$ cat src/rtl/edge_frame_compositor.sv
// edge_frame_compositor
// Raster-scans an IMG_W x IMG_H frame after the Sobel stage finishes. It merges
// the bbox edge BRAM (inside the bounding box) and the background edge BRAM
// (everywhere else) into one thresholded pixel stream, and counts edge pixels.
//
// Ports:
//   clka, reset          clock, asynchronous active-high reset
//   start                one-cycle frame start pulse (honoured only in IDLE)
//   thr_bg, thr_bb       background / bbox thresholds, latched on start
//   bg_en/bg_addr/bg_dout  background BRAM port (1-cycle read latency)
//   bb_en/bb_addr/bb_dout  bbox BRAM port (1-cycle read latency)
//   pix_data/pix_valid/pix_ready/pix_last  output pixel stream
//   busy, done           frame in progress / one-cycle completion pulse
//   edge_count           edge pixels handshaken in the current/last frame
module edge_frame_compositor #(
    parameter int IMG_W      = 256,
    parameter int IMG_H      = 256,
    parameter int BBOX_X0    = 106,
    parameter int BBOX_Y0    = 127,
    parameter int BBOX_X1    = 189,
    parameter int BBOX_Y1    = 169,
    parameter int BINARIZE   = 1,
    parameter int FIFO_DEPTH = 4
) (
    input  logic        clka,
    input  logic        reset,
    input  logic        start,
    input  logic [7:0]  thr_bg,
    input  logic [7:0]  thr_bb,
    output logic        bg_en,
    output logic [15:0] bg_addr,
    input  logic [7:0]  bg_dout,
    output logic        bb_en,
    output logic [15:0] bb_addr,
    input  logic [7:0]  bb_dout,
    output logic [7:0]  pix_data,
    output logic        pix_valid,
    input  logic        pix_ready,
    output logic        pix_last,
    output logic        busy,
    output logic        done,
    output logic [16:0] edge_count
);

    localparam int BBW = BBOX_X1 - BBOX_X0 + 1;
    localparam int CW  = $clog2(FIFO_DEPTH);

    typedef enum logic [1:0] {
        IDLE  = 2'd0,
        RUN   = 2'd1,
        DRAIN = 2'd2,
        FIN   = 2'd3
    } state_t;

    state_t        state_r;
    logic [15:0]   row_r, col_r;
    logic [7:0]    thr_bg_r, thr_bb_r;
    logic          bg_en_r, bb_en_r, busy_r, done_r;
    logic [15:0]   bg_addr_r, bb_addr_r;
    logic [16:0]   edge_count_r;

    // Tag pipe: stage 1 lines up with the BRAM address, stage 2 with its data.
    logic          v1_r, reg1_r, bord1_r, last1_r;
    logic          v2_r, reg2_r, bord2_r, last2_r;

    // FIFO entry layout: {last, edge, pixel}
    logic [9:0]    mem_r [FIFO_DEPTH];
    logic [CW-1:0] wr_ptr_r, rd_ptr_r;
    logic [CW:0]   count_r;
    logic          pix_valid_r;

    logic          in_box_s, border_s, last_pix_s, credit_s, issue_s, hs_s;
    logic [CW+1:0] occ_s;
    logic [15:0]   bg_addr_s, bb_addr_s;
    logic [7:0]    val_s, thr_s, pdata_s;
    logic          edge_s;
    logic [9:0]    head_s;
    logic [CW:0]   count_nxt_s;

    assign in_box_s   = (row_r >= 16'(BBOX_Y0)) && (row_r <= 16'(BBOX_Y1)) &&
                        (col_r >= 16'(BBOX_X0)) && (col_r <= 16'(BBOX_X1));
    assign border_s   = (row_r == 16'd0) || (col_r == 16'd0);
    assign last_pix_s = (row_r == 16'(IMG_H - 1)) && (col_r == 16'(IMG_W - 1));
    assign bg_addr_s  = row_r * 16'(IMG_W) + col_r;
    assign bb_addr_s  = (row_r - 16'(BBOX_Y0)) * 16'(BBW) + (col_r - 16'(BBOX_X0));

    // Credit counts reads still in the tag pipe so the FIFO can never overflow.
    assign occ_s    = (CW+2)'(count_r) + (CW+2)'(v1_r) + (CW+2)'(v2_r);
    assign credit_s = occ_s < (CW+2)'(FIFO_DEPTH);
    assign issue_s  = (state_r == RUN) && credit_s;

    // Border pixels never had a BRAM read; their value is forced to zero.
    assign val_s   = bord2_r ? 8'h00 : (reg2_r ? bb_dout : bg_dout);
    assign thr_s   = reg2_r ? thr_bb_r : thr_bg_r;
    assign edge_s  = val_s >= thr_s;
    assign pdata_s = (BINARIZE != 0) ? {8{edge_s}} : val_s;

    assign head_s = mem_r[rd_ptr_r];
    assign hs_s   = pix_valid_r && pix_ready;

    // Occupancy after this cycle's write (stage 2 valid) and read (handshake).
    always_comb begin
        count_nxt_s = count_r;
        case ({v2_r, hs_s})
            2'b10:   count_nxt_s = count_r + (CW+1)'(1);
            2'b01:   count_nxt_s = count_r - (CW+1)'(1);
            default: count_nxt_s = count_r;
        endcase
    end

    // Frame FSM, scan position, BRAM address issue, tag pipe and edge counter.
    always_ff @(posedge clka or posedge reset) begin
        if (reset) begin
            state_r      <= IDLE;
            row_r        <= 16'd0;
            col_r        <= 16'd0;
            thr_bg_r     <= 8'h00;
            thr_bb_r     <= 8'h00;
            bg_en_r      <= 1'b0;
            bb_en_r      <= 1'b0;
            bg_addr_r    <= 16'd0;
            bb_addr_r    <= 16'd0;
            busy_r       <= 1'b0;
            done_r       <= 1'b0;
            edge_count_r <= 17'd0;
            v1_r         <= 1'b0;
            reg1_r       <= 1'b0;
            bord1_r      <= 1'b0;
            last1_r      <= 1'b0;
            v2_r         <= 1'b0;
            reg2_r       <= 1'b0;
            bord2_r      <= 1'b0;
            last2_r      <= 1'b0;
        end else begin
            bg_en_r <= 1'b0;
            bb_en_r <= 1'b0;
            done_r  <= 1'b0;
            v1_r    <= issue_s;
            reg1_r  <= in_box_s;
            bord1_r <= border_s;
            last1_r <= last_pix_s;
            v2_r    <= v1_r;
            reg2_r  <= reg1_r;
            bord2_r <= bord1_r;
            last2_r <= last1_r;

            if ((state_r == IDLE) && start) begin
                edge_count_r <= 17'd0;
            end else if (hs_s && head_s[8]) begin
                edge_count_r <= edge_count_r + 17'd1;
            end else begin
                edge_count_r <= edge_count_r;
            end

            case (state_r)
                IDLE: begin
                    if (start) begin
                        state_r  <= RUN;
                        busy_r   <= 1'b1;
                        thr_bg_r <= thr_bg;
                        thr_bb_r <= thr_bb;
                        row_r    <= 16'd0;
                        col_r    <= 16'd0;
                    end else begin
                        state_r <= IDLE;
                    end
                end
                RUN: begin
                    if (issue_s) begin
                        if (border_s) begin
                            bg_en_r <= 1'b0;
                        end else if (in_box_s) begin
                            bb_en_r   <= 1'b1;
                            bb_addr_r <= bb_addr_s;
                        end else begin
                            bg_en_r   <= 1'b1;
                            bg_addr_r <= bg_addr_s;
                        end
                        if (col_r == 16'(IMG_W - 1)) begin
                            col_r <= 16'd0;
                            row_r <= row_r + 16'd1;
                        end else begin
                            col_r <= col_r + 16'd1;
                        end
                        if (last_pix_s) begin
                            state_r <= DRAIN;
                        end else begin
                            state_r <= RUN;
                        end
                    end else begin
                        state_r <= RUN;
                    end
                end
                DRAIN: begin
                    // The last token is the final FIFO entry, so its handshake
                    // also means the FIFO is empty.
                    if (hs_s && head_s[9]) begin
                        state_r <= FIN;
                        done_r  <= 1'b1;
                        busy_r  <= 1'b0;
                    end else begin
                        state_r <= DRAIN;
                    end
                end
                FIN: begin
                    state_r <= IDLE;
                end
                default: begin
                    state_r <= IDLE;
                end
            endcase
        end
    end

    // Output FIFO; the head entry drives the stream directly.
    always_ff @(posedge clka or posedge reset) begin
        if (reset) begin
            for (int i = 0; i < FIFO_DEPTH; i++) begin
                mem_r[i] <= 10'd0;
            end
            wr_ptr_r    <= '0;
            rd_ptr_r    <= '0;
            count_r     <= '0;
            pix_valid_r <= 1'b0;
        end else begin
            if (v2_r) begin
                mem_r[wr_ptr_r] <= {last2_r, edge_s, pdata_s};
                wr_ptr_r        <= wr_ptr_r + CW'(1);
            end
            if (hs_s) begin
                rd_ptr_r <= rd_ptr_r + CW'(1);
            end
            count_r     <= count_nxt_s;
            pix_valid_r <= count_nxt_s != '0;
        end
    end

    assign bg_en      = bg_en_r;
    assign bb_en      = bb_en_r;
    assign bg_addr    = bg_addr_r;
    assign bb_addr    = bb_addr_r;
    assign pix_valid  = pix_valid_r;
    assign pix_data   = head_s[7:0];
    assign pix_last   = head_s[9] & pix_valid_r;
    assign busy       = busy_r;
    assign done       = done_r;
    assign edge_count = edge_count_r;

endmodule

$ cat config.mk
export PLATFORM = asap7
export DESIGN_NAME = edge_frame_compositor
export DESIGN_NICKNAME = d
export VERILOG_FILES = /design/src/rtl/edge_frame_compositor.sv
export SDC_FILE = /design/constraint.sdc
export NUM_CORES = 1
export LEC_CHECK = 0
export ABC_AREA = 0
export BUFFER_PORTS_ARGS = -buffer_cell BUFx2_ASAP7_75t_R
export CAP_MARGIN = 30
export CORE_MARGIN = 3
export CORE_UTILIZATION = 61
export CORNER = BC
export DETAILED_ROUTE_END_ITERATION = 8
export HOLD_SLACK_MARGIN = 2.0
export PLACE_DENSITY_LB_ADDON = 0.12
export SETUP_SLACK_MARGIN = 50.0
export SYNTH_ARGS = -nofsm -noshare
export SYNTH_HDL_FRONTEND = slang
export SYNTH_SLANG_ARGS = --single-unit
$ cat constraint.sdc
# times in ps, capacitances in fF
create_clock -name clka -period 590 [get_ports clka]
set_clock_uncertainty 5 [all_clocks]
set_input_delay 147.5 -clock clka [delete_from_list [all_inputs] [get_ports clka]]
set_output_delay 147.5 -clock clka [all_outputs]
set_load 3 [all_outputs]
$ cat asap7_excerpts/config.mk
# From asap7/config.mk (excerpt)
# The design's config.mk overrides what is set with ?=.
export DONT_USE_CELLS          = *x1p*_ASAP7* *xp*_ASAP7*
export DONT_USE_CELLS          += SDF* ICG*
export IO_PLACER_H             ?= M4
export IO_PLACER_V             ?= M5
export PLACE_DENSITY ?= 0.60
export MIN_ROUTING_LAYER       ?= M2
export MIN_CLK_ROUTING_LAYER   ?= M4
export MAX_ROUTING_LAYER       ?= M7
$ cat asap7_excerpts/tech.lef
# From asap7/lef/asap7_tech_1x_201209.lef (excerpt)
LAYER M1
  TYPE ROUTING ;
  DIRECTION VERTICAL ;
  PITCH 0.036 ;
  WIDTH 0.018 ;
END M1
LAYER M2
  TYPE ROUTING ;
  DIRECTION HORIZONTAL ;
  WIDTH 0.018 ;
  PITCH 0.045 0.036 ;
END M2
LAYER M3
  TYPE ROUTING ;
  DIRECTION VERTICAL ;
  PITCH 0.036 ;
  WIDTH 0.018 ;
END M3
LAYER M4
  TYPE ROUTING ;
  DIRECTION HORIZONTAL ;
  PITCH 0.048 ;
  WIDTH 0.024 ;
END M4
LAYER M5
  TYPE ROUTING ;
  DIRECTION VERTICAL ;
  PITCH 0.048 ;
  WIDTH 0.024 ;
END M5
LAYER M6
  TYPE ROUTING ;
  DIRECTION HORIZONTAL ;
  PITCH 0.064 ;
  WIDTH 0.032 ;
END M6
LAYER M7
  TYPE ROUTING ;
  DIRECTION VERTICAL ;
  PITCH 0.064 ;
  WIDTH 0.032 ;
  TYPE ROUTING ;
  DIRECTION VERTICAL ;
END M7
# From asap7/lef/asap7sc7p5t_28_R_1x_220121a.lef (excerpt)
SITE asap7sc7p5t
  CLASS CORE ;
  SIZE 0.054 BY 0.270 ;
END asap7sc7p5t
$ cat asap7_excerpts/setRC.tcl
# From asap7/setRC.tcl (excerpt)
# kohm/um and fF/um, for estimates until the routed wires are extracted.
set_layer_rc -layer M2 -resistance 4.62311E-02 -capacitance 1.84542E-01
set_layer_rc -layer M3 -resistance 3.63251E-02 -capacitance 1.53955E-01
set_layer_rc -layer M4 -resistance 2.03083E-02 -capacitance 1.89434E-01
set_layer_rc -layer M5 -resistance 1.93005E-02 -capacitance 1.71593E-01
set_layer_rc -layer M6 -resistance 1.18619E-02 -capacitance 1.76146E-01
set_layer_rc -layer M7 -resistance 1.25311E-02 -capacitance 1.47030E-01
set_wire_rc -signal -resistance 3.23151E-02 -capacitance 1.73323E-01
set_wire_rc -clock -resistance 5.13971E-02 -capacitance 1.44549E-01
$ cat asap7_excerpts/cells.lib
/* Excerpt of the cell library that the flow read, with its values unchanged. It holds, for a
   selection of cell families, the type with the most total area after synthesis (run 1). It also
   covers part of the worst setup path after layout (run 1). Delay tables are given for some arcs of
   that path, cut to the rows and columns near its slews and loads. Of an arc's conditions, only
   those that set its delay on the path are kept. All files have the units and conditions of the
   first. Other cells, attributes and tables are omitted. */
/* asap7/lib/NLDM/asap7sc7p5t_AO_RVT_FF_nldm_211120.lib.gz */
library (asap7sc7p5t_AO_RVT_FF_nldm_211120) {
  delay_model : table_lookup;
  capacitive_load_unit (1,ff);
  leakage_power_unit : "1pW";
  time_unit : "1ps";
  voltage_unit : "1V";
  input_threshold_pct_fall : 50;
  input_threshold_pct_rise : 50;
  nom_temperature : 0;
  nom_voltage : 0.77;
  output_threshold_pct_fall : 50;
  output_threshold_pct_rise : 50;
  slew_lower_threshold_pct_fall : 10;
  slew_lower_threshold_pct_rise : 10;
  slew_upper_threshold_pct_fall : 90;
  slew_upper_threshold_pct_rise : 90;
  operating_conditions (PVT_0P77V_0C) {
    process : 1;
    temperature : 0;
    voltage : 0.77;
  }
  lu_table_template (delay_template_7x7_x1) {
    variable_1 : input_net_transition;
    variable_2 : total_output_net_capacitance;
  }
  cell (AO21x1_ASAP7_75t_R) {
    area : 0.08748;
    leakage_power () {
      value : 82.0151;
    }
    pin (Y) {
      direction : output;
      function : "(A1 * A2) + (B)";
      max_capacitance : 46.08;
    }
    pin (A1) {
      direction : input;
      capacitance : 0.620008;
      rise_capacitance : 0.620008;
      fall_capacitance : 0.611597;
    }
    pin (A2) {
      direction : input;
      capacitance : 0.634173;
      rise_capacitance : 0.634173;
      fall_capacitance : 0.634001;
    }
    pin (B) {
      direction : input;
      capacitance : 0.634463;
      rise_capacitance : 0.626818;
      fall_capacitance : 0.634463;
    }
  }
  cell (AO221x1_ASAP7_75t_R) {
    area : 0.1458;
    pin (Y) {
      direction : output;
      function : "(A1 * A2) + (B1 * B2) + (C)";
      max_capacitance : 46.08;
      timing () {
        related_pin : "B1";
        timing_sense : positive_unate;
        timing_type : combinational;
        when : "(A1 * !A2 * B2 * !C)";
        cell_fall (delay_template_7x7_x1) {
          index_1 ("10, 20");
          index_2 ("1.44, 2.88");
          values ( \
            "22.728, 26.9718", \
            "25.516, 29.7602" \
          );
        }
      }
    }
    pin (A1) {
      direction : input;
      capacitance : 0.524398;
      rise_capacitance : 0.51688;
      fall_capacitance : 0.524398;
    }
    pin (A2) {
      direction : input;
      capacitance : 0.490212;
      rise_capacitance : 0.487368;
      fall_capacitance : 0.490212;
    }
    pin (B1) {
      direction : input;
      capacitance : 0.570435;
      rise_capacitance : 0.570421;
      fall_capacitance : 0.570435;
    }
    pin (B2) {
      direction : input;
      capacitance : 0.537586;
      rise_capacitance : 0.537586;
      fall_capacitance : 0.532511;
    }
    pin (C) {
      direction : input;
      capacitance : 0.534412;
      rise_capacitance : 0.526688;
      fall_capacitance : 0.534412;
    }
  }
}
/* asap7/lib/NLDM/asap7sc7p5t_INVBUF_RVT_FF_nldm_220122.lib.gz */
library (asap7sc7p5t_INVBUF_RVT_FF_nldm_211120) {
  lu_table_template (delay_template_7x7_x1) {
    variable_1 : input_net_transition;
    variable_2 : total_output_net_capacitance;
  }
  cell (BUFx3_ASAP7_75t_R) {
    area : 0.08748;
    pin (Y) {
      direction : output;
      function : "A";
      max_capacitance : 92.16;
      timing () {
        related_pin : "A";
        timing_sense : positive_unate;
        timing_type : combinational;
        cell_rise (delay_template_7x7_x1) {
          index_1 ("10, 20, 40");
          index_2 ("5.76, 11.52, 23.04");
          values ( \
            "17.6644, 22.9715, 33.2555", \
            "20.3944, 25.6585, 35.9459", \
            "24.0605, 29.4169, 39.6587" \
          );
        }
      }
    }
    pin (A) {
      direction : input;
      capacitance : 0.693513;
      rise_capacitance : 0.693366;
      fall_capacitance : 0.693513;
    }
  }
}
/* asap7/lib/NLDM/asap7sc7p5t_OA_RVT_FF_nldm_211120.lib.gz */
library (asap7sc7p5t_OA_RVT_FF_nldm_211120) {
  lu_table_template (delay_template_7x7_x1) {
    variable_1 : input_net_transition;
    variable_2 : total_output_net_capacitance;
  }
  cell (OA21x2_ASAP7_75t_R) {
    area : 0.10206;
    leakage_power () {
      value : 118.393;
    }
    pin (Y) {
      direction : output;
      function : "(A1 * B) + (A2 * B)";
      max_capacitance : 92.16;
    }
    pin (A1) {
      direction : input;
      capacitance : 0.618357;
      rise_capacitance : 0.61012;
      fall_capacitance : 0.618357;
    }
    pin (A2) {
      direction : input;
      capacitance : 0.64849;
      rise_capacitance : 0.64849;
      fall_capacitance : 0.648421;
    }
    pin (B) {
      direction : input;
      capacitance : 0.636321;
      rise_capacitance : 0.636321;
      fall_capacitance : 0.629252;
    }
  }
  cell (OA33x2_ASAP7_75t_R) {
    area : 0.1458;
    pin (Y) {
      direction : output;
      function : "(A1 * B1) + (A1 * B2) + (A1 * B3) + (A2 * B1) + (A2 * B2) + (A2 * B3) + (A3 * B1) + (A3 * B2) + (A3 * B3)";
      max_capacitance : 92.16;
      timing () {
        related_pin : "B1";
        timing_sense : positive_unate;
        timing_type : combinational;
        when : "(A1 * !A2 * !A3 * !B2 * !B3)";
        cell_fall (delay_template_7x7_x1) {
          index_1 ("5, 10, 20");
          index_2 ("1.44, 2.88");
          values ( \
            "26.1078, 29.4156", \
            "26.9047, 30.2024", \
            "28.4567, 31.7528" \
          );
        }
      }
    }
    pin (A1) {
      direction : input;
      capacitance : 0.578531;
      rise_capacitance : 0.577624;
      fall_capacitance : 0.578531;
    }
    pin (A2) {
      direction : input;
      capacitance : 0.549407;
      rise_capacitance : 0.548142;
      fall_capacitance : 0.549407;
    }
    pin (A3) {
      direction : input;
      capacitance : 0.613542;
      rise_capacitance : 0.613542;
      fall_capacitance : 0.606359;
    }
    pin (B1) {
      direction : input;
      capacitance : 0.612837;
      rise_capacitance : 0.605274;
      fall_capacitance : 0.612837;
    }
    pin (B2) {
      direction : input;
      capacitance : 0.593412;
      rise_capacitance : 0.585787;
      fall_capacitance : 0.593412;
    }
    pin (B3) {
      direction : input;
      capacitance : 0.648884;
      rise_capacitance : 0.648884;
      fall_capacitance : 0.648572;
    }
  }
}
/* asap7/lib/NLDM/asap7sc7p5t_SIMPLE_RVT_FF_nldm_211120.lib.gz */
library (asap7sc7p5t_SIMPLE_RVT_FF_nldm_250407) {
  lu_table_template (delay_template_7x7) {
    variable_1 : input_net_transition;
    variable_2 : total_output_net_capacitance;
  }
  cell (FAx1_ASAP7_75t_R) {
    area : 0.20412;
    pin (CON) {
      direction : output;
      function : "(!A * !B) + (!A * !CI) + (!B * !CI)";
      max_capacitance : 46.08;
      timing () {
        related_pin : "B";
        timing_sense : negative_unate;
        timing_type : combinational;
        when : "(A * !CI)";
        cell_fall (delay_template_7x7) {
          index_1 ("5, 10, 20");
          index_2 ("1.44, 2.88, 5.76");
          values ( \
            "15.2073, 21.0889, 32.6636", \
            "16.6264, 22.5406, 34.1489", \
            "19.5495, 25.5166, 37.1757" \
          );
        }
      }
    }
    pin (SN) {
      direction : output;
      function : "(A * B * !CI) + (A * !B * CI) + (!A * B * CI) + (!A * !B * !CI)";
      max_capacitance : 46.08;
    }
    pin (A) {
      direction : input;
      capacitance : 2.04328;
      rise_capacitance : 2.04328;
      fall_capacitance : 2.0414;
    }
    pin (B) {
      direction : input;
      capacitance : 2.24198;
      rise_capacitance : 2.23871;
      fall_capacitance : 2.24198;
    }
    pin (CI) {
      direction : input;
      capacitance : 1.65129;
      rise_capacitance : 1.64904;
      fall_capacitance : 1.65129;
    }
  }
  cell (NAND2x1_ASAP7_75t_R) {
    area : 0.08748;
    cell_leakage_power : 73.0228;
    leakage_power () {
      value : 73.0228;
    }
    pin (Y) {
      direction : output;
      function : "(!A) + (!B)";
      max_capacitance : 46.08;
    }
    pin (A) {
      direction : input;
      capacitance : 1.07898;
      rise_capacitance : 1.07898;
      fall_capacitance : 1.04531;
    }
    pin (B) {
      direction : input;
      capacitance : 1.08055;
      rise_capacitance : 1.07894;
      fall_capacitance : 1.08055;
    }
  }
  cell (XNOR2x2_ASAP7_75t_R) {
    area : 0.16038;
    cell_leakage_power : 154.365;
    leakage_power () {
      value : 154.365;
    }
    pin (Y) {
      direction : output;
      function : "(A * B) + (!A * !B)";
      max_capacitance : 92.16;
    }
    pin (A) {
      direction : input;
      capacitance : 1.08224;
      rise_capacitance : 1.07583;
      fall_capacitance : 1.08224;
    }
    pin (B) {
      direction : input;
      capacitance : 1.01434;
      rise_capacitance : 1.01434;
      fall_capacitance : 0.918217;
    }
  }
}
/* asap7/lib/NLDM/asap7sc7p5t_SEQ_RVT_FF_nldm_220123.lib */
library (asap7sc7p5t_SEQ_RVT_FF_nldm_220123) {
  cell (DFFASRHQNx1_ASAP7_75t_R) {
    area : 0.37908;
    leakage_power () {
      value : 190.671;
    }
    pin (QN) {
      direction : output;
      function : "IQN";
      max_capacitance : 46.08;
    }
    pin (CLK) {
      direction : input;
      capacitance : 0.503152;
      rise_capacitance : 0.503152;
      fall_capacitance : 0.502958;
    }
    pin (D) {
      direction : input;
      capacitance : 0.623429;
      rise_capacitance : 0.623429;
      fall_capacitance : 0.620511;
    }
    pin (RESETN) {
      direction : input;
      capacitance : 0.802909;
      rise_capacitance : 0.802909;
      fall_capacitance : 0.800303;
    }
    pin (SETN) {
      direction : input;
      capacitance : 1.16446;
      rise_capacitance : 1.16211;
      fall_capacitance : 1.16446;
    }
    ff (IQN,IQNN) {
      clear : "!SETN";
      clocked_on : "CLK";
      next_state : "!D";
      preset : "!RESETN";
    }
  }
}
# Cells and area after synthesis (run 1), for the excerpt's cell types
[synth_cell_usage]
columns = ["lib_cell", "n", "total_area_um2"]
rows = [
  ["DFFASRHQNx1", 127, 48.143],
  ["XNOR2x2", 70, 11.227],
  ["OA21x2", 71, 7.246],
  ["NAND2x1", 75, 6.561],
  ["AO21x1", 69, 6.036],
  ["FAx1", 19, 3.878],
  ["AO221x1", 10, 1.458],
  ["BUFx3", 6, 0.525],
  ["OA33x2", 2, 0.292],
  ["types not in the excerpt (38)", 536, 49.193],
  ["all cells", 985, 134.559],
]

# Slew, load and delay along the final worst setup path (run 1)
# With extracted wires. A load is pins plus wire; the timer also models wire resistance, so a delay can differ from the table's value at that load.
[layout_launch]
path_type = "reg-to-reg"
launch_clock_arrival_ps = 61.2
[layout_arcs]
columns = ["lib_cell", "arc", "edges", "wire_delay_in_ps", "input_slew_ps", "fanout", "output_load_fF", "cell_delay_ps", "out_arrival_ps"]
rows = [
  ["DFFASRHQNx1", "CLK to QN", "rise to rise", 0.0, 11.5, 2, 1.36, 42.0, 103.2],
  ["BUFx3", "A to Y", "rise to rise", 0.0, 17.7, 23, 21.35, 31.9, 135.2],
  ["INVx1", "A to Y", "rise to fall", 4.4, 50.7, 5, 5.89, 29.6, 169.2],
  ["OR3x1", "A to Y", "fall to fall", 0.4, 39.6, 1, 0.51, 25.7, 195.3],
  ["OA211x2", "B to Y", "fall to fall", 0.0, 8.1, 1, 0.83, 25.3, 220.6],
  ["OA33x2", "B1 to Y", "fall to fall", 0.1, 9.8, 1, 0.87, 25.5, 246.3],
  ["INVx1", "A to Y", "fall to rise", 0.1, 10.8, 1, 2.41, 11.5, 257.9],
  ["FAx1", "B to CON", "rise to fall", 0.2, 17.2, 3, 2.25, 22.0, 280.1],
  ["INVx1", "A to Y", "fall to rise", 0.1, 31.2, 1, 2.30, 16.8, 297.0],
  ["FAx1", "B to SN", "rise to rise", 0.1, 21.5, 2, 2.18, 46.5, 343.6],
  ["XNOR2x2", "B to Y", "rise to fall", 0.3, 50.2, 1, 2.29, 32.7, 376.7],
  ["FAx1", "B to CON", "fall to rise", 0.1, 11.9, 3, 3.68, 32.3, 409.1],
  ["NOR2x1", "A to Y", "rise to fall", 0.3, 57.2, 1, 0.61, 15.1, 424.5],
  ["AO221x1", "B1 to Y", "fall to fall", 0.0, 16.4, 2, 1.85, 25.6, 450.2],
  ["NAND2x1", "A to Y", "fall to rise", 0.1, 15.1, 1, 1.68, 13.7, 464.1],
  ["FAx1", "CI to CON", "rise to fall", 0.1, 16.4, 2, 1.84, 19.0, 483.2],
  ["MAJx2", "A to Y", "fall to fall", 0.1, 27.5, 1, 1.11, 24.6, 507.9],
  ["MAJx2", "C to Y", "fall to fall", 0.1, 8.3, 1, 1.76, 20.9, 528.8],
  ["XNOR2x1", "A to Y", "fall to rise", 0.1, 9.7, 1, 0.73, 8.9, 537.9],
  ["OA21x2", "A2 to Y", "rise to rise", 0.1, 11.0, 1, 0.79, 15.7, 553.6],
]
[layout_path_end]
arrival_time_ps = 553.7
required_ps = 632.3
path_slack_ps = 78.6

==> reports/metrics.cfg, run 1 <==
[floorplan]
die_w_um = 20.9
start_util_pct = 62.4
io_pins = 99
die_h_um = 20.9
core-area_um2 = 216
num_rows = 54
dieArea_um2 = 435

[cts]
clock_latency_ps = 63
numCtsBuffers = 17
cts-root-buf = BUFx4
cts_sinks = 127
cts_tree = built
clk_pin_slew_worst_paths_ps = 12
cts.repair.resized = 0
cts_max_path_buffers = 2
h-tree-depth = 4

[critical_path]
arrival_ps = 554
rr_worst_depth = 19
reg2reg_from = row_r[4]$_DFFE_PP0P_
cpMostUsedCell = FAx1
cp_slowest_cell = FAx1
cp.required_ps = 632
path_cells = BUFx3, INVx1, OR3x1, OA211x2, OA33x2, INVx1, FAx1, INVx1, FAx1, XNOR2x2, FAx1, NOR2x1, AO221x1, NAND2x1, FAx1, MAJx2, MAJx2, XNOR2x1, OA21x2
ff2ff_setup_slack_ps = 79
cp-end-kind = flip-flop
cp_max_fo = 23
startpoint_type = flip-flop
slowest_delay_ps = 46
criticalPathCategory = flip-flop to flip-flop
timing.rr.end = bb_addr[14]$_DFFE_PP0P_

[synth]
yosys.area.top_type = DFFASRHQNx1
synth_cell_types = 47
synth_most_common_cell = DFFASRHQNx1
ys_ff_latch = 127
synth_compound_area_share_pct = 19.2
synth_top_area_share_pct = 35.8
syn_area_per_cell_um2 = 0.137
synth_common_cells = DFFASRHQNx1 (127), INVx1 (115), NAND2x1 (75)
syn_area_um2 = 135
synthCells = 985
synthXorXnorAreaFrac_pct = 11.8
postSynth.asyncResetShare_pct = 100
ys_warn_count = 1
seq_area_frac_synth_pct = 35.8
synth_comb_area_leader = simple AND/OR/NAND/NOR gates
yosys.area_share.simple_pct = 21.3
synthAdderAreaFrac_pct = 4.05
ys_top_cells_by_area = DFFASRHQNx1 (36%), XNOR2x2 (8.3%), OA21x2 (5.4%)
synth_ff_type = DFFASRHQNx1

[final_layout]
final_layout_size_suffix_gt1_share_pct = 37.4
fin_util_pct = 70.7
area_growth_pct = 13.3
n_antenna_cell = 0
nNetsFinal = 1233

[timing]
drv_slew = 0
rsz0062_at_grt = no
tightest_slew_ps = 146
setup_viol = 0
slew_headroom_pct = 54.5
whs_ps = 22.9
tns_ps = 0
period_share_pct = 86.7
finalHoldViolCount = 0
fmax_mhz = 1960
min_period_ps = 511
setup_slack_ps = 78.6

[placed_design]
pre_cts_slack_ps = 62.3
dpl.hpwl_mm = 2.05
io_buffers = 98
globalplace.congestion = 0.562

[worst_hold_path]
hold_path_class = flip-flop to flip-flop
hold_end = bord2_r$_DFF_PP0_
hp-start = bord1_r$_DFF_PP0_
whs_path_depth = 1

[drt]
drt_iter0_drc = 344
wl_m2_um = 989
drc = 0
wl_m4_um = 271
wl_per_cell_um = 2.04
wirelength_mm = 2.65
drtAntennaViolNets = 0
via_per_inst = 7.16
firstDrtPassIters = 4
vias = 9305
m3_length_mm = 1.26

[power]
powerDensity_mw_per_mm2 = 9900
p_leak_uw = 0.0890
finalPower_uw = 1510
worst_ir_drop_vdd_v = 0.00390

[grt]
grt_pass1_vias = 8201
grt-ovfl-total = 0
grtUsageTotal_pct = 7.27
grt_max_degree = 59
grt_pass1_wl_mm = 4.17

[flow_run]
maxCapViolations = 0

[outcome]
status = finished clean

[where the power goes]
part	leakage (uW)	switching [uW]	internal, uW
logic	0.0706	348	382
clock network	0.00440	154	187
registers	0.0140	74.6	363
total	0.0890	576	932
[final cells by class]
type / count / area (um^2)
Inverter: 120 / 5.35
Clock buffer: 20 / 3.69
Tap cell: 108 / 3.15
Timing Repair Buffer: 115 / 9.10
Fill cell: 1170 / 63.3
Multi-Input combinational cell: 670 / 75.8
Tie cell: 127 / 5.55
Clock inverter: 12 / 1.62
Sequential cell: 127 / 48.1
[worst max-delay path by stage]
| stage | startpoint | to | slack, ps |
|---|---|---|---|
| after global routing | row_r[4]$_DFFE_PP0P_ | bb_addr[14]$_DFFE_PP0P_ | 61 |
| final | row_r[4]$_DFFE_PP0P_ | bb_addr[14]$_DFFE_PP0P_ | 79 |
| after floorplan | row_r[0]$_DFFE_PP0P_ | bb_addr[14]$_DFFE_PP0P_ | 111 |
| after detailed placement | row_r[0]$_DFFE_PP0P_ | bb_addr[15]$_DFFE_PP0P_ | 62 |
| after CTS | row_r[0]$_DFFE_PP0P_ | bb_addr[15]$_DFFE_PP0P_ | 60 |
| after global placement | row_r[0]$_DFFE_PP0P_ | bb_addr[15]$_DFFE_PP0P_ | 68 |
[metrics by stage]
step,area [um^2],std cells
detailed placement,147,1264
CTS,152,1296
floorplan,140,1111
global placement,146,1262
global route,152,1299
finish,152,1299
[metal layers]
layer | vias to the layer above | GRT usage [%] | share of wire [%]
M6 | 0 | 0 | 0
M1 | 3488 | - | -
M2 | 5141 | 17.2 | 37
M5 | 2 | 2.58 | 4.7
M4 | 104 | 2.12 | 10
M7 | - | 0 | 0
M3 | 570 | 13.7 | 48
[sequential cells by signal (all words and copies together), names as in the netlist, 2 cells and up]
register / cells
edge_count: 17
bb_addr: 16
bg_addr: 16
col_r: 16
row_r: 16
mem_r: 8
thr_bb_r: 8
thr_bg_r: 8
count_r: 3
rd_ptr_r: 2
state_r: 2
wr_ptr_r: 2
[cells by family (layout without fill, tap and decap cells)]
| family | after synthesis | count (layout) |
|---|---|---|
| other | 1 | 127 |
| adders and majority gates | 31 | 31 |
| buffers and inverters | 187 | 267 |
| AOI/OAI and AO/OA | 231 | 231 |
| DFF | 127 | 127 |
| and+or+nand+nor | 310 | 310 |
| xor gates and xnor gates | 98 | 98 |
[critical path, delay by kind of cell, from the launching register on]
family | cells | cell delay [ps]
xor gates and xnor gates | 2 | 42
AOI/OAI and AO/OA | 4 | 92
and+or+nand+nor | 3 | 55
buffers and inverters | 4 | 90
DFF | 1 | 42
adders and majority gates | 6 | 165
[repair_timing]
item / CTS / global route
setup buffers: 0 / 3
hold buffers: 0 / 0
setup endpoints to repair: 0 / 1
[cell usage in the layout (no fill, tap or decap), types with 26 or more instances in the layout]
cell,n
AND2x2,59
BUFx2,100
OAI21x1,26
DFFASRHQNx1,127
OA21x2,71
AND3x1,47
OR2x2,26
XNOR2x2,70
TIEHIx1,127
INVx1,114
AO21x1,69
NAND2x1,75
OR3x1,31
(Power assumes the default switching activity.)
==> run 2: changes to the inputs <==
--- a/config.mk
+++ b/config.mk
@@ -13,7 +13,7 @@
 export CORNER = BC
 export DETAILED_ROUTE_END_ITERATION = 8
 export HOLD_SLACK_MARGIN = 2.0
-export PLACE_DENSITY_LB_ADDON = 0.12
+export PLACE_DENSITY = 0.92
 export SETUP_SLACK_MARGIN = 50.0
 export SYNTH_ARGS = -nofsm -noshare
 export SYNTH_HDL_FRONTEND = slang
==> constraint.sdc (replaced) <==
# times in ps, capacitances in fF
create_clock -name clka -period 590 [get_ports clka]
set_clock_uncertainty 5 [all_clocks]
set_input_delay 0 -clock clka [delete_from_list [all_inputs] [get_ports clka]]
set_output_delay 0 -clock clka [all_outputs]
set_load 3 [all_outputs]
==> run 2 against run 1 <==
Against the previous run: worst hold slack worse by 18 ps; register-to-register slack worse by 13 ps; non-clock buffer count up 92; global-route usage up 1.6 points; count of clock-buffer cells in the layout up 6; setup slack worse by 13 ps; die area unchanged; flip-flop and latch count unchanged; power up 5.3%; sequential share of layout area down 1.4 points; combinational power up 6.3%; via count up 12%; critical path type unchanged; largest cell class unchanged; largest power group unchanged.
==> reports/metrics.cfg, run 2 (synthesized netlist as in run 1, its figures left out) <==
[cts]
cts-root-buf = BUFx4  ; unchanged
h-tree-depth = 4  ; unchanged
cts.repair.resized = 0  ; unchanged
cts_max_path_buffers = 2  ; unchanged
numCtsBuffers = 17  ; unchanged
cts_sinks = 127  ; unchanged
clk_pin_slew_worst_paths_ps = 13  ; was 12 ps
cts_tree = built  ; unchanged
clock_latency_ps = 65  ; was 63 ps

[placed_design]
io_buffers = 98  ; unchanged
globalplace.congestion = 0.600  ; was 0.562
dpl.hpwl_mm = 2.06  ; was 2.05 mm

[drt]
via_per_inst = 7.51  ; was 7.16
vias = 10445  ; was 9,305
wl_per_cell_um = 2.34  ; was 2.04 um
wirelength_mm = 3.26  ; was 2.65 mm
drt_iter0_drc = 417  ; was 344
firstDrtPassIters = 4  ; unchanged
drtAntennaViolNets = 0  ; unchanged
drc = 0  ; unchanged

[timing]
slew_headroom_pct = 53.8  ; was 54.5%
min_period_ps = 524  ; was 511 ps
setup_viol = 0  ; unchanged
tightest_slew_ps = 148  ; was 146 ps
period_share_pct = 88.8  ; was 86.7%
finalHoldViolCount = 0  ; unchanged
drv_slew = 0  ; unchanged
rsz0062_at_grt = no  ; unchanged
tns_ps = 0  ; unchanged
fmax_mhz = 1910  ; was 1960 MHz

[final_layout]
area_growth_pct = 18.3  ; was 13.3%
fillers = 823  ; was 1,170
final-seq-area_um2 = 48.1  ; unchanged
layout_common_cells = BUFx2 (196), DFFASRHQNx1 (127), TIEHIx1 (127), INVx1 (114), NAND2x1 (75)  ; was DFFASRHQNx1 (127), TIEHIx1 (127), INVx1 (114), BUFx2 (100), NAND2x1 (75)
final_common_cell = BUFx2
n_antenna_cell = 0  ; unchanged
final_layout_size_suffix_gt1_share_pct = 41.9  ; was 37.4%
nNetsFinal = 1325  ; was 1,233
multi_input_area_um2 = 75.8  ; unchanged
largest_reg_flops = 17  ; unchanged

[grt]
grt_pass1_wl_mm = 4.97  ; was 4.17 mm
grt_pass1_vias = 9356  ; was 8,201
grt-ovfl-total = 0  ; unchanged
grtUsageTotal_pct = 8.86  ; was 7.27%
grt.busiest_layer = M3  ; was M2
grt_use_m4_pct = 3.09  ; was 2.12%
grt_util_m3_pct = 19.0  ; was 13.7%
grt_max_degree = 72  ; was 59
grtUsagem2_pct = 17.7  ; was 17.2%

[critical_path]
arrival_ps = 568  ; was 554 ps
cp_slowest_cell = FAx1  ; unchanged
worstSetupStartpoint = row_r[0]$_DFFE_PP0P_  ; was row_r[4]$_DFFE_PP0P_
ff2ff_setup_slack_ps = 66  ; was 79 ps
cp-end-kind = flip-flop  ; unchanged
rr_worst_depth = 18  ; was 19
path_cells = BUFx3, XNOR2x2, NAND2x1, AO221x1, XOR2x2, FAx1, INVx1, FAx1, XNOR2x2, FAx1, NOR2x1, AO221x1, NAND2x1, FAx1, MAJx2, MAJx2, XNOR2x1, OA21x2  ; was BUFx3, INVx1, OR3x1, OA211x2, OA33x2, INVx1, FAx1, INVx1, FAx1, XNOR2x2, FAx1, NOR2x1, AO221x1, NAND2x1, FAx1, MAJx2, MAJx2, XNOR2x1, OA21x2
slowest_delay_ps = 47  ; was 46 ps
startpoint_type = flip-flop  ; unchanged
critical_path.endpoint = bb_addr[14]$_DFFE_PP0P_  ; unchanged
critPathBufInv = 2  ; was 4
cp.required_ps = 634  ; was 632 ps
critical_path.top_delay_family = adder cells  ; unchanged
timing.rr.end = bb_addr[14]$_DFFE_PP0P_  ; unchanged
cp.depth = 18  ; was 19
cpMostUsedCell = FAx1  ; unchanged
criticalPathCategory = flip-flop to flip-flop  ; unchanged
cp_max_fo = 21  ; was 23
reg2reg_from = row_r[0]$_DFFE_PP0P_  ; was row_r[4]$_DFFE_PP0P_

[flow_run]
maxCapViolations = 0  ; unchanged

[power]
finalPower_uw = 1590  ; was 1510 uW
worst_ir_drop_vdd_v = 0.00482  ; was 0.00390 V
p_leak_uw = 0.0933  ; was 0.0890 uW
powerDensity_mw_per_mm2 = 9970  ; was 9900 mW/mm^2

[floorplan]
dieArea_um2 = 435  ; unchanged
die_h_um = 20.9  ; unchanged
start_util_pct = 62.4  ; unchanged
die_w_um = 20.9  ; unchanged
core-area_um2 = 216  ; unchanged
num_rows = 54  ; unchanged
io_pins = 99  ; unchanged

[worst_hold_path]
hold_path_class = input port to flip-flop  ; was flip-flop to flip-flop

[outcome]
status = finished clean  ; unchanged

## run 2: changes by cell type in the layout (fill, tap and decap cells not counted), sizes merged
cell,delta
CKINVDC,-1
BUF,+98
INV,-5
## run 2: metal layers
| metal | wire length (um) | part of all wire [%] |
|---|---|---|
| M6 | 0 | 0 |
| M4 | 459 | 14 |
| M2 | 932 | 29 |
| M3 | 1690 | 52 |
| M5 | 170 | 5.2 |
| M7 | 0 | 0 |
## run 2: per-stage QoR
stage | setup slack [ps] | cell area, um^2 | hold slack (ps) | util [%] | instances
global placement | 61.1 | 146 | 11.5 | 67.7 | 1260
detailed placement | 49.7 | 146 | 4.71 | 67.8 | 1261
CTS | 79.8 | 159 | 2.88 | 73.7 | 1390
global route | 56.0 | 159 | 2.81 | 73.8 | 1391
finish | 66.0 | 159 | 4.47 | 73.8 | 1391
floorplan | 111 | 140 | -0.116 | - | 1111
## run 2: repair_timing
item | in CTS | in global routing
hold buffers | 95 | 0
setup endpoints to repair | 1 | 0
setup buffers | 2 | 0
hold endpoints to repair | 105 | 0
## run 2: layout make-up
type / count / area share [%]
Sequential cell: 127 / 30.2
Clock buffer: 26 / 2.95
Timing Repair Buffer: 207 / 9.90
Tap cell: 108 / 1.98
Multi-Input combinational cell: 670 / 47.6
Clock inverter: 6 / 0.476
Tie cell: 127 / 3.49
Inverter: 120 / 3.36
## run 2: where the power goes
part	total (uW)	switching, uW	internal, uW
Clock	368	146	222
Combinational	776	374	402
Sequential	444	80.2	364
Total	1590	600	988
## run 2: worst min-delay path by stage
stage,start,to,cells past startpoint
floorplan,thr_bg[0],thr_bg_r[0]$_DFFE_PP0P_,1
global placement,thr_bg[3],thr_bg_r[3]$_DFFE_PP0P_,2
detailed placement,reset,thr_bb_r[5]$_DFFE_PP0P_,2
CTS,start,state_r[0]$_DFF_PP0_,5
global route,thr_bb[3],thr_bb_r[3]$_DFFE_PP0P_,7
finish,thr_bb[3],thr_bb_r[3]$_DFFE_PP0P_,7
## run 2: worst register-to-register path, stage by stage (launching register included)
cell and delay [ps]:
DFFASRHQNx1 42, BUFx3 30, XNOR2x2 48, NAND2x1 12, AO221x1 37, XOR2x2 32, FAx1 23, INVx1 17
FAx1 48, XNOR2x2 33, FAx1 34, NOR2x1 16, AO221x1 27, NAND2x1 15, FAx1 20, MAJx2 25
MAJx2 21, XNOR2x1 9, OA21x2 16
==> run 3: changes to the inputs <==
--- a/config.mk
+++ b/config.mk
@@ -9,11 +9,11 @@
 export BUFFER_PORTS_ARGS = -buffer_cell BUFx2_ASAP7_75t_R
 export CAP_MARGIN = 30
 export CORE_MARGIN = 3
-export CORE_UTILIZATION = 61
+export CORE_UTILIZATION = 65
 export CORNER = BC
 export DETAILED_ROUTE_END_ITERATION = 8
 export HOLD_SLACK_MARGIN = 2.0
-export PLACE_DENSITY = 0.92
+export PLACE_DENSITY = 0.95
 export SETUP_SLACK_MARGIN = 50.0
 export SYNTH_ARGS = -nofsm -noshare
 export SYNTH_HDL_FRONTEND = slang
==> constraint.sdc (replaced) <==
# times in ps, capacitances in fF
create_clock -name clka -period 619 [get_ports clka]
set_clock_uncertainty 5 [all_clocks]
set_input_delay 0 -clock clka [delete_from_list [all_inputs] [get_ports clka]]
set_output_delay 0 -clock clka [all_outputs]
set_load 3 [all_outputs]
==> run 3 against run 2 <==
Against the previous run: flip-flop and latch count unchanged; setup slack better by 2.8 ps; sequential power is 4.5% lower; cell count decreased by 0.14%; non-clock buffer count rose by 2; clock power fell by 7.3%; count of clock-buffer cells in the layout down 8; critical path depth increased by 1; combinational power fell by 2%; via count up 5.8%; register-to-register slack gained 3 ps.
==> reports/metrics.cfg, run 3 (synthesized netlist as in run 1, its figures left out) <==
[outcome]
status = finished clean  ; unchanged

[timing]
fmax_mhz = 1820  ; was 1910 MHz
tns_ps = 0  ; unchanged
slew_headroom_pct = 51.3  ; was 53.8%
whs_ps = 4.87  ; was 4.47 ps
rsz0062_at_grt = no  ; unchanged
finalHoldViolCount = 0  ; unchanged
drv_slew = 0  ; unchanged
period_share_pct = 88.9  ; was 88.8%
tightest_slew_ps = 156  ; was 148 ps
min_period_ps = 550  ; was 524 ps
setup_viol = 0  ; unchanged

[power]
seqPwrFrac_pct = 27.8  ; was 28.0%
p_comb_share_pct = 49.8  ; was 48.9%
switchingPower_uw = 617  ; was 600 uW
p_clk_share_pct = 22.4  ; was 23.2%
p_sw_share_pct = 40.4  ; was 37.8%
p_leak_uw = 0.0938  ; was 0.0933 uW
intPower_uw = 909  ; was 988 uW
worst_ir_drop_vdd_v = 0.00365  ; was 0.00482 V
powerDensity_mw_per_mm2 = 9530  ; was 9970 mW/mm^2

[floorplan]
core-area_um2 = 201  ; was 216 um^2
die_w_um = 20.4  ; was 20.9 um
start_util_pct = 67.0  ; was 62.4%
dieArea_um2 = 416  ; was 435 um^2
io_pins = 99  ; unchanged
num_rows = 52  ; was 54
die_h_um = 20.4  ; was 20.9 um

[cts]
cts_tree = built  ; unchanged
numCtsBuffers = 17  ; unchanged
clock_latency_ps = 65  ; about the same
cts.repair.resized = 0  ; unchanged
cts-root-buf = BUFx4  ; unchanged
cts_max_path_buffers = 2  ; unchanged
h-tree-depth = 4  ; unchanged
clk_pin_slew_worst_paths_ps = 16  ; was 13 ps
cts_sinks = 127  ; unchanged

[drt]
firstDrtPassIters = 5  ; was 4
drtAntennaViolNets = 0  ; unchanged
drc = 0  ; unchanged
via_per_inst = 7.96  ; was 7.51
drt_iter0_drc = 404  ; was 417
wl_m2_mm = 1.00  ; was 932 um
wirelength_mm = 3.73  ; was 3.26 mm
vias = 11052  ; was 10,445
m3_length_mm = 1.86  ; was 1.69 mm
wl_m4_um = 559  ; was 459 um
wl_per_cell_um = 2.68  ; was 2.34 um

[critical_path]
cp.required_ps = 663  ; was 634 ps
criticalPathCategory = flip-flop to flip-flop  ; unchanged
path_cells = BUFx3, INVx1, OR3x1, OA211x2, OA33x2, INVx1, FAx1, INVx1, FAx1, XNOR2x2, FAx1, NOR2x1, AO221x1, NAND2x1, FAx1, MAJx2, MAJx2, XNOR2x1, OA21x2  ; was BUFx3, XNOR2x2, NAND2x1, AO221x1, XOR2x2, FAx1, INVx1, FAx1, XNOR2x2, FAx1, NOR2x1, AO221x1, NAND2x1, FAx1, MAJx2, MAJx2, XNOR2x1, OA21x2
cpMostUsedCell = FAx1  ; unchanged
slowest_delay_ps = 47  ; about the same
arrival_ps = 594  ; was 568 ps
critical_path.top_delay_family = adder cells  ; unchanged
cp-end-kind = flip-flop  ; unchanged
critPathBufInv = 4  ; was 2
startpoint_type = flip-flop  ; unchanged
cp_max_fo = 23  ; was 21
cp_slowest_cell = FAx1  ; unchanged

[grt]
grtUsageTotal_pct = 10.4  ; was 8.86%
grt-ovfl-total = 0  ; unchanged
grt_pass1_wl_mm = 5.51  ; was 4.97 mm
grt_max_degree = 72  ; unchanged
grt_pass1_vias = 9863  ; was 9,356

[final_layout]
nNetsFinal = 1327  ; was 1,325
area_growth_pct = 19.0  ; was 18.3%
final_layout_size_suffix_gt1_share_pct = 42.0  ; was 41.9%
fillers = 688  ; was 823
final_common_cell = BUFx2  ; unchanged
layout_common_cells = BUFx2 (195), DFFASRHQNx1 (127), TIEHIx1 (127), INVx1 (114), NAND2x1 (75)  ; was BUFx2 (196), DFFASRHQNx1 (127), TIEHIx1 (127), INVx1 (114), NAND2x1 (75)
largest_reg_flops = 17  ; unchanged
n_antenna_cell = 0  ; unchanged

[placed_design]
io_buffers = 98  ; unchanged
dpl.hpwl_mm = 2.11  ; was 2.06 mm
globalplace.congestion = 0.595  ; was 0.600

[flow_run]
maxCapViolations = 0  ; unchanged

[worst_hold_path]
hold_path_class = input port to flip-flop  ; unchanged

-- run 3: cell types whose count changed in the layout (fill, tap and decap cells not counted) --
cell | previous run | this run
BUFx12 | 1 | 0
CKINVDCx5p33 | 1 | 3
INVx5 | 1 | 4
BUFx2 | 196 | 195
BUFx8 | 5 | 1
BUFx3 | 12 | 11
CKINVDCx8 | 0 | 1
INVx4 | 3 | 4
BUFx16f | 2 | 3
CKINVDCx6p67 | 0 | 1
-- run 3: path summary, 6_finish.rpt --
kind	startpoint	endpoint	slack, ps	cells after the start
max	row_r[4]$_DFFE_PP0P_	bb_addr[14]$_DFFE_PP0P_	69	19
min	thr_bg[2]	thr_bg_r[2]$_DFFE_PP0P_	5	7
max reg2reg	row_r[4]$_DFFE_PP0P_	bb_addr[14]$_DFFE_PP0P_	69	19
min reg2reg	reg1_r$_DFF_PP0_	reg2_r$_DFF_PP0_	25	1
max in group asynchronous	reset	col_r[14]$_DFFE_PP0P_	463	9
min in group asynchronous	reset	wr_ptr_r[0]$_DFFE_PP0P_	16	7
-- run 3: area by class of cell --
cell class	count	area (um^2)	area share (%)
clock buffers	18	3.54	2.21
clock inverters	14	2.46	1.54
inverters	120	5.35	3.34
multi-input cells	670	75.8	47.4
flip-flops and latches	127	48.1	30.1
well taps	104	3.03	1.89
tie cells	127	5.55	3.47
repair buffers	209	16.1	10.1
-- run 3: what timing repair did --
action | CTS | global route
hold buffers | 95 | 2
hold endpoints to repair | 109 | 1
setup buffers | 0 | 2
setup endpoints to repair | 0 | 1
-- run 3: power groups by stage --
stage | combinational [uW] | sequential (uW) | clock [uW]
6_report | 760 | 424 | 341
5_1_grt | 782 | 427 | 350
4_1_cts | 732 | 419 | 334
3_5_place_dp | 700 | 423 | 0
3_3_place_gp | 686 | 422 | 0
2_1_floorplan | 641 | 397 | 0
-- run 3: routing by layer --
metal / share of wire, % / track usage (%)
M7: 0 / 0
M5: 8.3 / 5.54
M2: 27 / 20.6
M6: 0 / 0
M3: 50 / 21.4
M4: 15 / 3.21
-- run 3: metrics by stage --
stage          util, %  setup slack (ps)  power (uW)  area, um^2  std cells
2_1_floorplan        -               140        1040         140       1111
3_3_place_gp      72.6              95.7        1110         146       1255
3_5_place_dp      72.8              83.6        1120         146       1256
4_1_cts           79.2              78.8        1480         159       1383
5_1_grt           79.7              59.5        1560         160       1389
6_report          79.7              68.8        1530         160       1389
-- run 3: tightest hold or removal path, delay by kind of cell --
kind	cells	cell delay, ps
AO/OA/AOI/OAI	1	16
buffers and inverters	6	72
